==> src/rtl/bnn_layer_sched.sv <==
// Layer sequencer for the keyword/VAD BNN: gathers MFCC frames, walks conv1..fc2
// through the datapath, turns the final scores into a speech decision and tracks sustained speech.
module bnn_layer_sched #(
  parameter int N_FRAMES = 8,
  parameter int TIMEOUT  = 1023,
  parameter int HOLD     = 3
) (
  input  logic       clk,
  input  logic       rst,
  input  logic       mfcc_wr_en,
  input  logic       frame_valid,
  output logic       layer_start,
  output logic [2:0] layer_sel,
  input  logic       layer_done,
  input  logic [7:0] score0,
  input  logic [7:0] score1,
  output logic       busy,
  output logic [1:0] result,
  output logic       result_valid,
  output logic       vad_duration,
  output logic       timeout_err,
  output logic       overrun_err,
  input  logic       err_clr
);

  typedef enum logic [2:0] {IDLE, COLLECT, START, WAIT, DECIDE} state_t;

  localparam logic [7:0]  FRAME_LAST   = 8'(N_FRAMES - 1);
  localparam logic [15:0] TIMEOUT_LAST = 16'(TIMEOUT - 1);
  localparam logic [3:0]  HOLD_CNT     = 4'(HOLD);
  localparam logic [2:0]  LAST_LAYER   = 3'd4;

  state_t            state;
  logic [7:0]        frame_cnt;
  logic [15:0]       tmo_cnt;
  logic [3:0]        speech_cnt;
  logic signed [7:0] score0_p0;
  logic signed [7:0] score1_p0;
  logic [1:0]        decision;

  function automatic logic [1:0] decide(input logic signed [7:0] s0,
                                        input logic signed [7:0] s1);
    if (s1 > s0)      return 2'b01;
    else if (s0 > s1) return 2'b10;
    else              return 2'b00;
  endfunction

  function automatic logic [3:0] sat_inc4(input logic [3:0] v);
    return (v == 4'hF) ? v : v + 4'd1;
  endfunction

  assign busy     = (state != IDLE);
  assign decision = decide(score0_p0, score1_p0);

  // Stage p0: fc2 scores captured on the final layer_done (data path, no reset)
  always_ff @(posedge clk) begin
    if (state == WAIT && layer_done && layer_sel == LAST_LAYER) begin
      score0_p0 <= signed'(score0);
      score1_p0 <= signed'(score1);
    end
  end

  always_ff @(posedge clk or posedge rst) begin
    if (rst) begin
      state        <= IDLE;
      frame_cnt    <= 8'd0;
      tmo_cnt      <= 16'd0;
      speech_cnt   <= 4'd0;
      layer_sel    <= 3'd0;
      layer_start  <= 1'b0;
      result       <= 2'b00;
      result_valid <= 1'b0;
      vad_duration <= 1'b0;
      timeout_err  <= 1'b0;
      overrun_err  <= 1'b0;
    end else begin
      layer_start  <= 1'b0;
      result_valid <= 1'b0;
      vad_duration <= (speech_cnt >= HOLD_CNT);

      // Later assignments win, so a same-cycle error event beats err_clr.
      if (err_clr) begin
        timeout_err <= 1'b0;
        overrun_err <= 1'b0;
      end
      if (frame_valid && (state == START || state == WAIT || state == DECIDE))
        overrun_err <= 1'b1;

      case (state)
        IDLE: begin
          if (mfcc_wr_en) begin
            state     <= COLLECT;
            frame_cnt <= 8'd0;
          end
        end
        COLLECT: begin
          if (!mfcc_wr_en) begin
            state <= IDLE;
          end else if (frame_valid) begin
            frame_cnt <= frame_cnt + 8'd1;
            if (frame_cnt == FRAME_LAST) begin
              state       <= START;
              layer_sel   <= 3'd0;
              layer_start <= 1'b1;
            end
          end
        end
        START: begin
          state   <= WAIT;
          tmo_cnt <= 16'd0;
        end
        WAIT: begin
          if (layer_done) begin
            if (layer_sel == LAST_LAYER) begin
              state <= DECIDE;
            end else begin
              layer_sel   <= layer_sel + 3'd1;
              layer_start <= 1'b1;
              state       <= START;
            end
          end else if (tmo_cnt == TIMEOUT_LAST) begin
            timeout_err <= 1'b1;
            layer_sel   <= 3'd0;
            state       <= IDLE;
          end else begin
            tmo_cnt <= tmo_cnt + 16'd1;
          end
        end
        DECIDE: begin
          result       <= decision;
          result_valid <= 1'b1;
          speech_cnt   <= (decision == 2'b01) ? sat_inc4(speech_cnt) : 4'd0;
          layer_sel    <= 3'd0;
          frame_cnt    <= 8'd0;
          state        <= mfcc_wr_en ? COLLECT : IDLE;
        end
        default: state <= IDLE;
      endcase
    end
  end

endmodule

==> config.mk <==
export PLATFORM = asap7
export DESIGN_NAME = bnn_layer_sched
export DESIGN_NICKNAME = d
export VERILOG_FILES = /design/src/rtl/bnn_layer_sched.sv
export SDC_FILE = /design/constraint.sdc
export NUM_CORES = 1
export LEC_CHECK = 0
export ABC_CLOCK_PERIOD_IN_PS = 340
export BUFFER_PORTS_ARGS = -buffer_cell BUFx2_ASAP7_75t_R
export CAP_MARGIN = 20
export CORE_ASPECT_RATIO = 1.4
export CORE_MARGIN = 3
export CORE_UTILIZATION = 45
export CORNER = BC
export DETAILED_ROUTE_END_ITERATION = 10
export GPL_TIMING_DRIVEN = 0
export PLACE_DENSITY_LB_ADDON = 0.12
export SYNTH_ARGS = -nofsm -noshare
export SYNTH_HDL_FRONTEND = slang
export SYNTH_SLANG_ARGS = --single-unit
==> constraint.sdc <==
# times in ps, capacitances in fF
create_clock -name clk -period 340 [get_ports clk]
set_input_delay 34 -clock clk [delete_from_list [all_inputs] [get_ports clk]]
set_output_delay 34 -clock clk [all_outputs]
set_load 5 [all_outputs]
==> impl_metrics.yaml, run 1 <==
detailed_routing:
  drc_errors: 0
  dr.pass1.iters: 3
  vias: 2940
  wl_per_cell_um: 1.61
  drt_iter0_drc: 47
  wl_um: 799
  avgViaCountPerCell: 5.93
  ant_nets: 0
pwr:
  ir_worst_vdd_mv: 4.74
  leakagePower_nw: 28.0
  power_density_mw_per_mm2: 18600
  total_power_mw: 0.993
placement:
  post-place-ws_ps: 97.4
  place.gp.congestion: 0.525
  post-dp-hpwl_um: 628
  port_buffers: 32
worst_setup_path:
  arrival_ps: 277
  worst_path_max_delay_cell: "DFFASRHQNx1"
  cp_cell_sequence: "OR3x2, OR2x6, OR5x1, OR5x1, XOR2x2, AND2x4"
  r2r_slack_ps: 94
  crit_path_max_incr_delay_ps: 50
  cp_common_cell: "OR5x1"
  rr_endpoint: "tmo_cnt[15]"
  reg2regPathDepth: 6
  critPathRequiredTime_ps: 371
  crit_type: "flip-flop to flip-flop"
  worstSetupStartpointType: "flip-flop"
  crit_path_end: "tmo_cnt[15]"
  reg2reg_from: "tmo_cnt[8]"
  critPathCaptureType: "flip-flop"
  critPathLaunch: "tmo_cnt[8]"
  cp_max_fo: 5
timing:
  rsz0062_at_grt: "false"
  finalSetupViolCount: 0
  worst_slack_ps: 93.8
  slew_violations: 0
  setup-tns-final_ps: 0
  slew_headroom_pct: 76.3
  min_period_ps: 246
  fin_skew_ps: 2.85
  holdWs_ps: 2.86
  worstMarginPinSlew_ps: 75.9
  fin_crit_sh_pct: 72.4
  fmax_mhz: 4060
  hold_viol: 0
die:
  num_rows: 42
  start_util_pct: 46.2
  die_h_um: 17.6
  die-width_um: 14.3
  io_pins: 33
  core_region_area_um2: 93.7
  dieArea_um2: 251
clocking:
  post_cts.repair.setup_buffers: 0
  cts_tree: "done"
  numCtsBuffers: 9
  cts_root_buffer: "BUFx4"
  post_cts_resized: 0
  clk_latency_ps: 45
  cts.sinks: 57
  htreeDepth: 3
  clk_pin_slew_ps: 15
  clockBufferDepth: 2
logic_synthesis:
  avgSynthCellArea_um2: 0.141
  synth_warnings: 1
  syn-cell-area_um2: 43.3
  synthCells: 306
  synth_ff_type: "DFFASRHQNx1"
  synthTopCellsByCount: "DFFASRHQNx1, INVx1, AO21x1"
  synth_top_area_share_pct: 35.9
  synth_cell_types: 37
  synthTopCellsByArea: "DFFASRHQNx1, DFFHQNx1, AO21x1"
  synth.most_common_cell: "DFFASRHQNx1"
  yosys.area.top_type: "DFFASRHQNx1"
  async_reset_ff_share_pct: 71.9
  ys_ff_latch: 57
  seq_area_frac_synth_pct: 46.7
cells_and_area:
  multi_input_area_um2: 20.2
  drive_gt1_share_pct: 31.1
  seq_area_um2: 20.2
  n_antenna_cell: 0
  nNetsFinal: 429
  syn_to_final_growth_pct: 23.6
  fillerInstances: 543
global_route:
  grt_use_total_pct: 3.96
  grt_max_degree: 20
  overflow: 0
  grt_pass1_wl_mm: 1.30
  first_global_vias: 2820
hold_path:
  hold_class: "primary input to asynchronous set/reset pin"
flow_run:
  drv_cap: 0
status:
  status: "finished clean"
per-layer routing:
| metal | global-route usage, % | vias up | wire (um) |
|---|---|---|---|
| M3 | 8.03 | 88 | 402 |
| M4 | 2.26 | 27 | 75 |
| M5 | 1.97 | 0 | 47 |
| M6 | 0 | 0 | 0 |
| M2 | 7.11 | 1619 | 273 |
| M7 | 0 | - | 0 |
| M1 | - | 1206 | - |
layout by cell type (no fill, tap or decap), drive strengths merged, types with 10 or more instances in the layout:
cell type | Yosys | final
DFFASRHQN | 41 | 41
DFFHQN | 16 | 16
NAND2 | 13 | 13
OAI21 | 13 | 13
TIEHI | 1 | 41
AND3 | 20 | 20
OR4 | 11 | 11
BUF | 12 | 78
AND2 | 12 | 12
INV | 41 | 41
OR3 | 14 | 14
NOR2 | 20 | 20
AO21 | 28 | 28
OR2 | 10 | 10
state kept, by name (all words and copies together), names as in the netlist, 2 cells and up:
signal / cells
tmo_cnt: 16
result: 2
state: 3
speech_cnt: 4
score0_p0: 8
layer_sel: 3
frame_cnt: 8
score1_p0: 8
final cells by class:
class / count / area share (%)
sequential: 57 / 37.8
multi-input combinational: 195 / 37.8
inverter: 41 / 3.43
buffer: 12 / 1.80
tie: 41 / 3.35
clock buffer: 16 / 3.95
timing repair buffer: 50 / 7.30
tap: 84 / 4.58
worst max-delay path: cells and delay by family (launching register included):
kind | cells | cell delay [ps]
simple gates | 5 | 153
flops | 1 | 50
xor+xnor | 1 | 27
what timing repair did:
item	in CTS	in global routing
endpoints found under the hold margin	9	7
hold buffers	9	7
setup endpoints to repair	0	0
report_power, final:
group	total (mW)	leakage [nW]	switching, mW	internal, mW
logic	0.405	19.9	0.204	0.201
registers	0.342	6.29	0.0597	0.283
clock network	0.245	1.76	0.0895	0.155
per-stage QoR:
step / area (um^2) / util [%] / cells
2_1_floorplan: 45.0 / - / 346
3_3_place_gp: 49.8 / 53.2 / 462
3_5_place_dp: 50.2 / 53.6 / 464
4_1_cts: 53.0 / 56.6 / 489
5_1_grt: 53.5 / 57.1 / 496
6_report: 53.5 / 57.1 / 496
worst min-delay path by stage:
| stage | from | end | slack (ps) | depth (start not counted) |
|---|---|---|---|---|
| final | rst | timeout_err | 3 | 2 |
| after global routing | rst | timeout_err | 2 | 2 |
| after CTS | score1[4] | score1_p0[4] | 0.03 | 2 |
| after detailed placement | timeout_err | timeout_err | 39 | 1 |
| after global placement | timeout_err | timeout_err | 38 | 1 |
| after floorplan | err_clr | timeout_err | 30 | 1 |
kinds of logic (layout without fill, tap and decap cells):
| logic type | count (synthesis) | after routing | synth area share, % |
|---|---|---|---|
| xor gates and xnor gates | 11 | 11 | 4.08 |
| buffers and inverters | 53 | 119 | 6.47 |
| AOI/OAI and AO/OA | 72 | 72 | 18.3 |
| and+or+nand+nor | 111 | 111 | 24.1 |
| DFF | 57 | 57 | 46.7 |
| other | 1 | 41 | 0.101 |
| adders and majority gates | 1 | 1 | 0.303 |
Note: power is estimated with default switching activity, not from simulation.
==> inputs of run 2 (changes only) <==
--- a/config.mk
+++ b/config.mk
@@ -5,7 +5,7 @@
 export SDC_FILE = /design/constraint.sdc
 export NUM_CORES = 1
 export LEC_CHECK = 0
-export ABC_CLOCK_PERIOD_IN_PS = 340
+export ABC_CLOCK_PERIOD_IN_PS = 200
 export BUFFER_PORTS_ARGS = -buffer_cell BUFx2_ASAP7_75t_R
 export CAP_MARGIN = 20
 export CORE_ASPECT_RATIO = 1.4
==> constraint.sdc (replaced) <==
# times in ps, capacitances in fF
create_clock -name clk -period 200 [get_ports clk]
set_input_delay 20 -clock clk [delete_from_list [all_inputs] [get_ports clk]]
set_output_delay 20 -clock clk [all_outputs]
set_load 5 [all_outputs]
==> run 2 against run 1 <==
Effect of this change: the flow now finishes with violations (negative setup slack); sequential power grew 67%; global-route usage grew 0.29 points; total power grew 75%; largest cell class unchanged; setup slack lost 110 ps; final cell count grew 11%; first-iteration DRC count shrank 26%; final area grew 9.2%; highest routed layer unchanged.
==> impl_metrics.yaml, run 2 (synthesis gave the netlist of run 1 again) <==
cells_and_area:
  fin_util_pct: 62.4
  n_antenna_cell: 0
  largest_reg_flops: 16
  nNetsFinal: 483
  syn_to_final_growth_pct: 35.0
  regMostFlops: "tmo_cnt"
  fillerInstances: 502
  final_cell_mix: "BUFx2, DFFASRHQNx1, TIEHIx1"
  layout_commonest_cell: "BUFx2"
  drive_gt1_share_pct: 39.7
  postLayoutCellArea_um2: 58.4
placement:
  post-dp-hpwl_um: 631
  place.gp.congestion: 0.524
  dpl_cell_area_um2: 50.4
  port_buffers: 32
clocking:
  numCtsBuffers: 9
  cts.sinks: 57
  clockBufferDepth: 2
  htreeDepth: 3
  clk_latency_ps: 45
  cts_root_buffer: "BUFx4"
  clk_pin_slew_ps: 14
  cts_tree: "done"
timing:
  slew_headroom_pct: 79.9
  finalSetupViolCount: 16
  fin_skew_ps: 2.42
  worst_slack_ps: -16.2
  fin_crit_sh_pct: 108
  hold_viol: 0
  worstMarginPinSlew_ps: 64.2
  slew_violations: 0
  rsz0062_at_grt: "true"
  setup-tns-final_ps: -112
  fmax_mhz: 4630
  min_period_ps: 216
  holdWs_ps: 7.69
detailed_routing:
  drt_iter0_drc: 35
  wl_per_cell_um: 1.57
  avgViaCountPerCell: 5.89
  drc_errors: 0
  vias: 3242
  dr_wl_m4_um: 77
  dr_wl_m3_um: 463
  ant_nets: 0
  drt-m2-wl_um: 284
  dr.pass1.iters: 3
  wl_um: 863
worst_setup_path:
  reg2reg_from: "tmo_cnt[8]"
  cp_common_cell: "OR5x1"
  cp_max_fo: 4
  critPathCaptureType: "flip-flop"
  crit_type: "flip-flop to flip-flop"
  crit_path_max_incr_delay_ps: 44
  worstSetupStartpointType: "flip-flop"
  critPathLaunch: "tmo_cnt[8]"
  arrival_ps: 248
  cp_cell_sequence: "OR3x2, OR2x6, OR5x1, OR5x1, XOR2x2, AND2x4"
  worst_path_max_delay_cell: "DFFASRHQNx1"
  critPathRequiredTime_ps: 232
global_route:
  grt_max_degree: 22
  grt_pass1_wl_mm: 1.40
  grt_use_total_pct: 4.25
  first_global_vias: 3058
  overflow: 0
die:
  dieArea_um2: 251
  die-width_um: 14.3
  start_util_pct: 46.2
  num_rows: 42
  io_pins: 33
  die_h_um: 17.6
  core_region_area_um2: 93.7
pwr:
  ir_worst_vdd_mv: 8.60
  power_density_mw_per_mm2: 29700
  leakagePower_nw: 34.4
hold_path:
  hp-start: "mfcc_wr_en"
  hold_class: "primary input to flip-flop"
status:
  violations: "negative setup slack"
  status: "finished, violations left"
flow_run:
  drv_cap: 0
==> run 2: final timing paths <==
check                               to  slack [ps]  cells after the start
setup / recovery           tmo_cnt[15]         -16                      6
hold / removal                state[0]           8                      3
setup reg to reg           tmo_cnt[15]         -16                      6
hold reg to reg            timeout_err          39                      1
max in group asynchronous    result[1]         123                      6
min in group asynchronous  timeout_err          11                      4
==> run 2: critical path: cells and delay by family (launching register included) <==
| family | cells | cell delay (ps) |
|---|---|---|
| DFF | 1 | 44 |
| xor gates and xnor gates | 1 | 27 |
| and+or+nand+nor | 5 | 131 |
==> run 2: metal layers <==
layer,vias to the layer above,global-route usage [%],share of wire [%]
M1,1314,-,-
M4,34,2.30,8.9
M5,0,1.74,4.2
M2,1776,7.37,33
M6,0,0,0
M3,118,9.23,54
M7,-,0,0
==> run 2: through the flow <==
stage | power [mW] | setup WS (ps) | instances
3_3_place_gp | 1.27 | -34.5 | 462
2_1_floorplan | 1.18 | -25.1 | 346
4_1_cts | 1.69 | -17.3 | 536
3_5_place_dp | 1.28 | -34.9 | 464
6_report | 1.73 | -16.2 | 550
5_1_grt | 1.80 | -22.0 | 550
==> run 2: timing repair <==
action,in CTS,in global routing
gates resized for setup,9,9
setup endpoints to repair,41,35
endpoints found under the hold margin,26,1
setup buffers,24,14
hold buffers,35,1
pin swaps,11,24
==> run 2: power by group <==
| part | internal [mW] | switching, mW |
|---|---|---|
| clock network | 0.192 | 0.158 |
| logic | 0.425 | 0.388 |
| registers | 0.480 | 0.0907 |
| total | 1.10 | 0.637 |
==> run 2: layout make-up <==
| class | instances | area (um^2) | share of cell area (%) |
|---|---|---|---|
| multi-input cells | 195 | 20.6 | 35.2 |
| clock inverters | 2 | 0.117 | 0.200 |
| tie cells | 41 | 1.79 | 3.07 |
| repair buffers | 108 | 8.92 | 15.3 |
| flip-flops and latches | 57 | 20.2 | 34.6 |
| well taps | 84 | 2.45 | 4.19 |
| plain buffers | 8 | 0.860 | 1.47 |
| inverters | 41 | 1.88 | 3.22 |
| clock buffers | 14 | 1.62 | 2.77 |
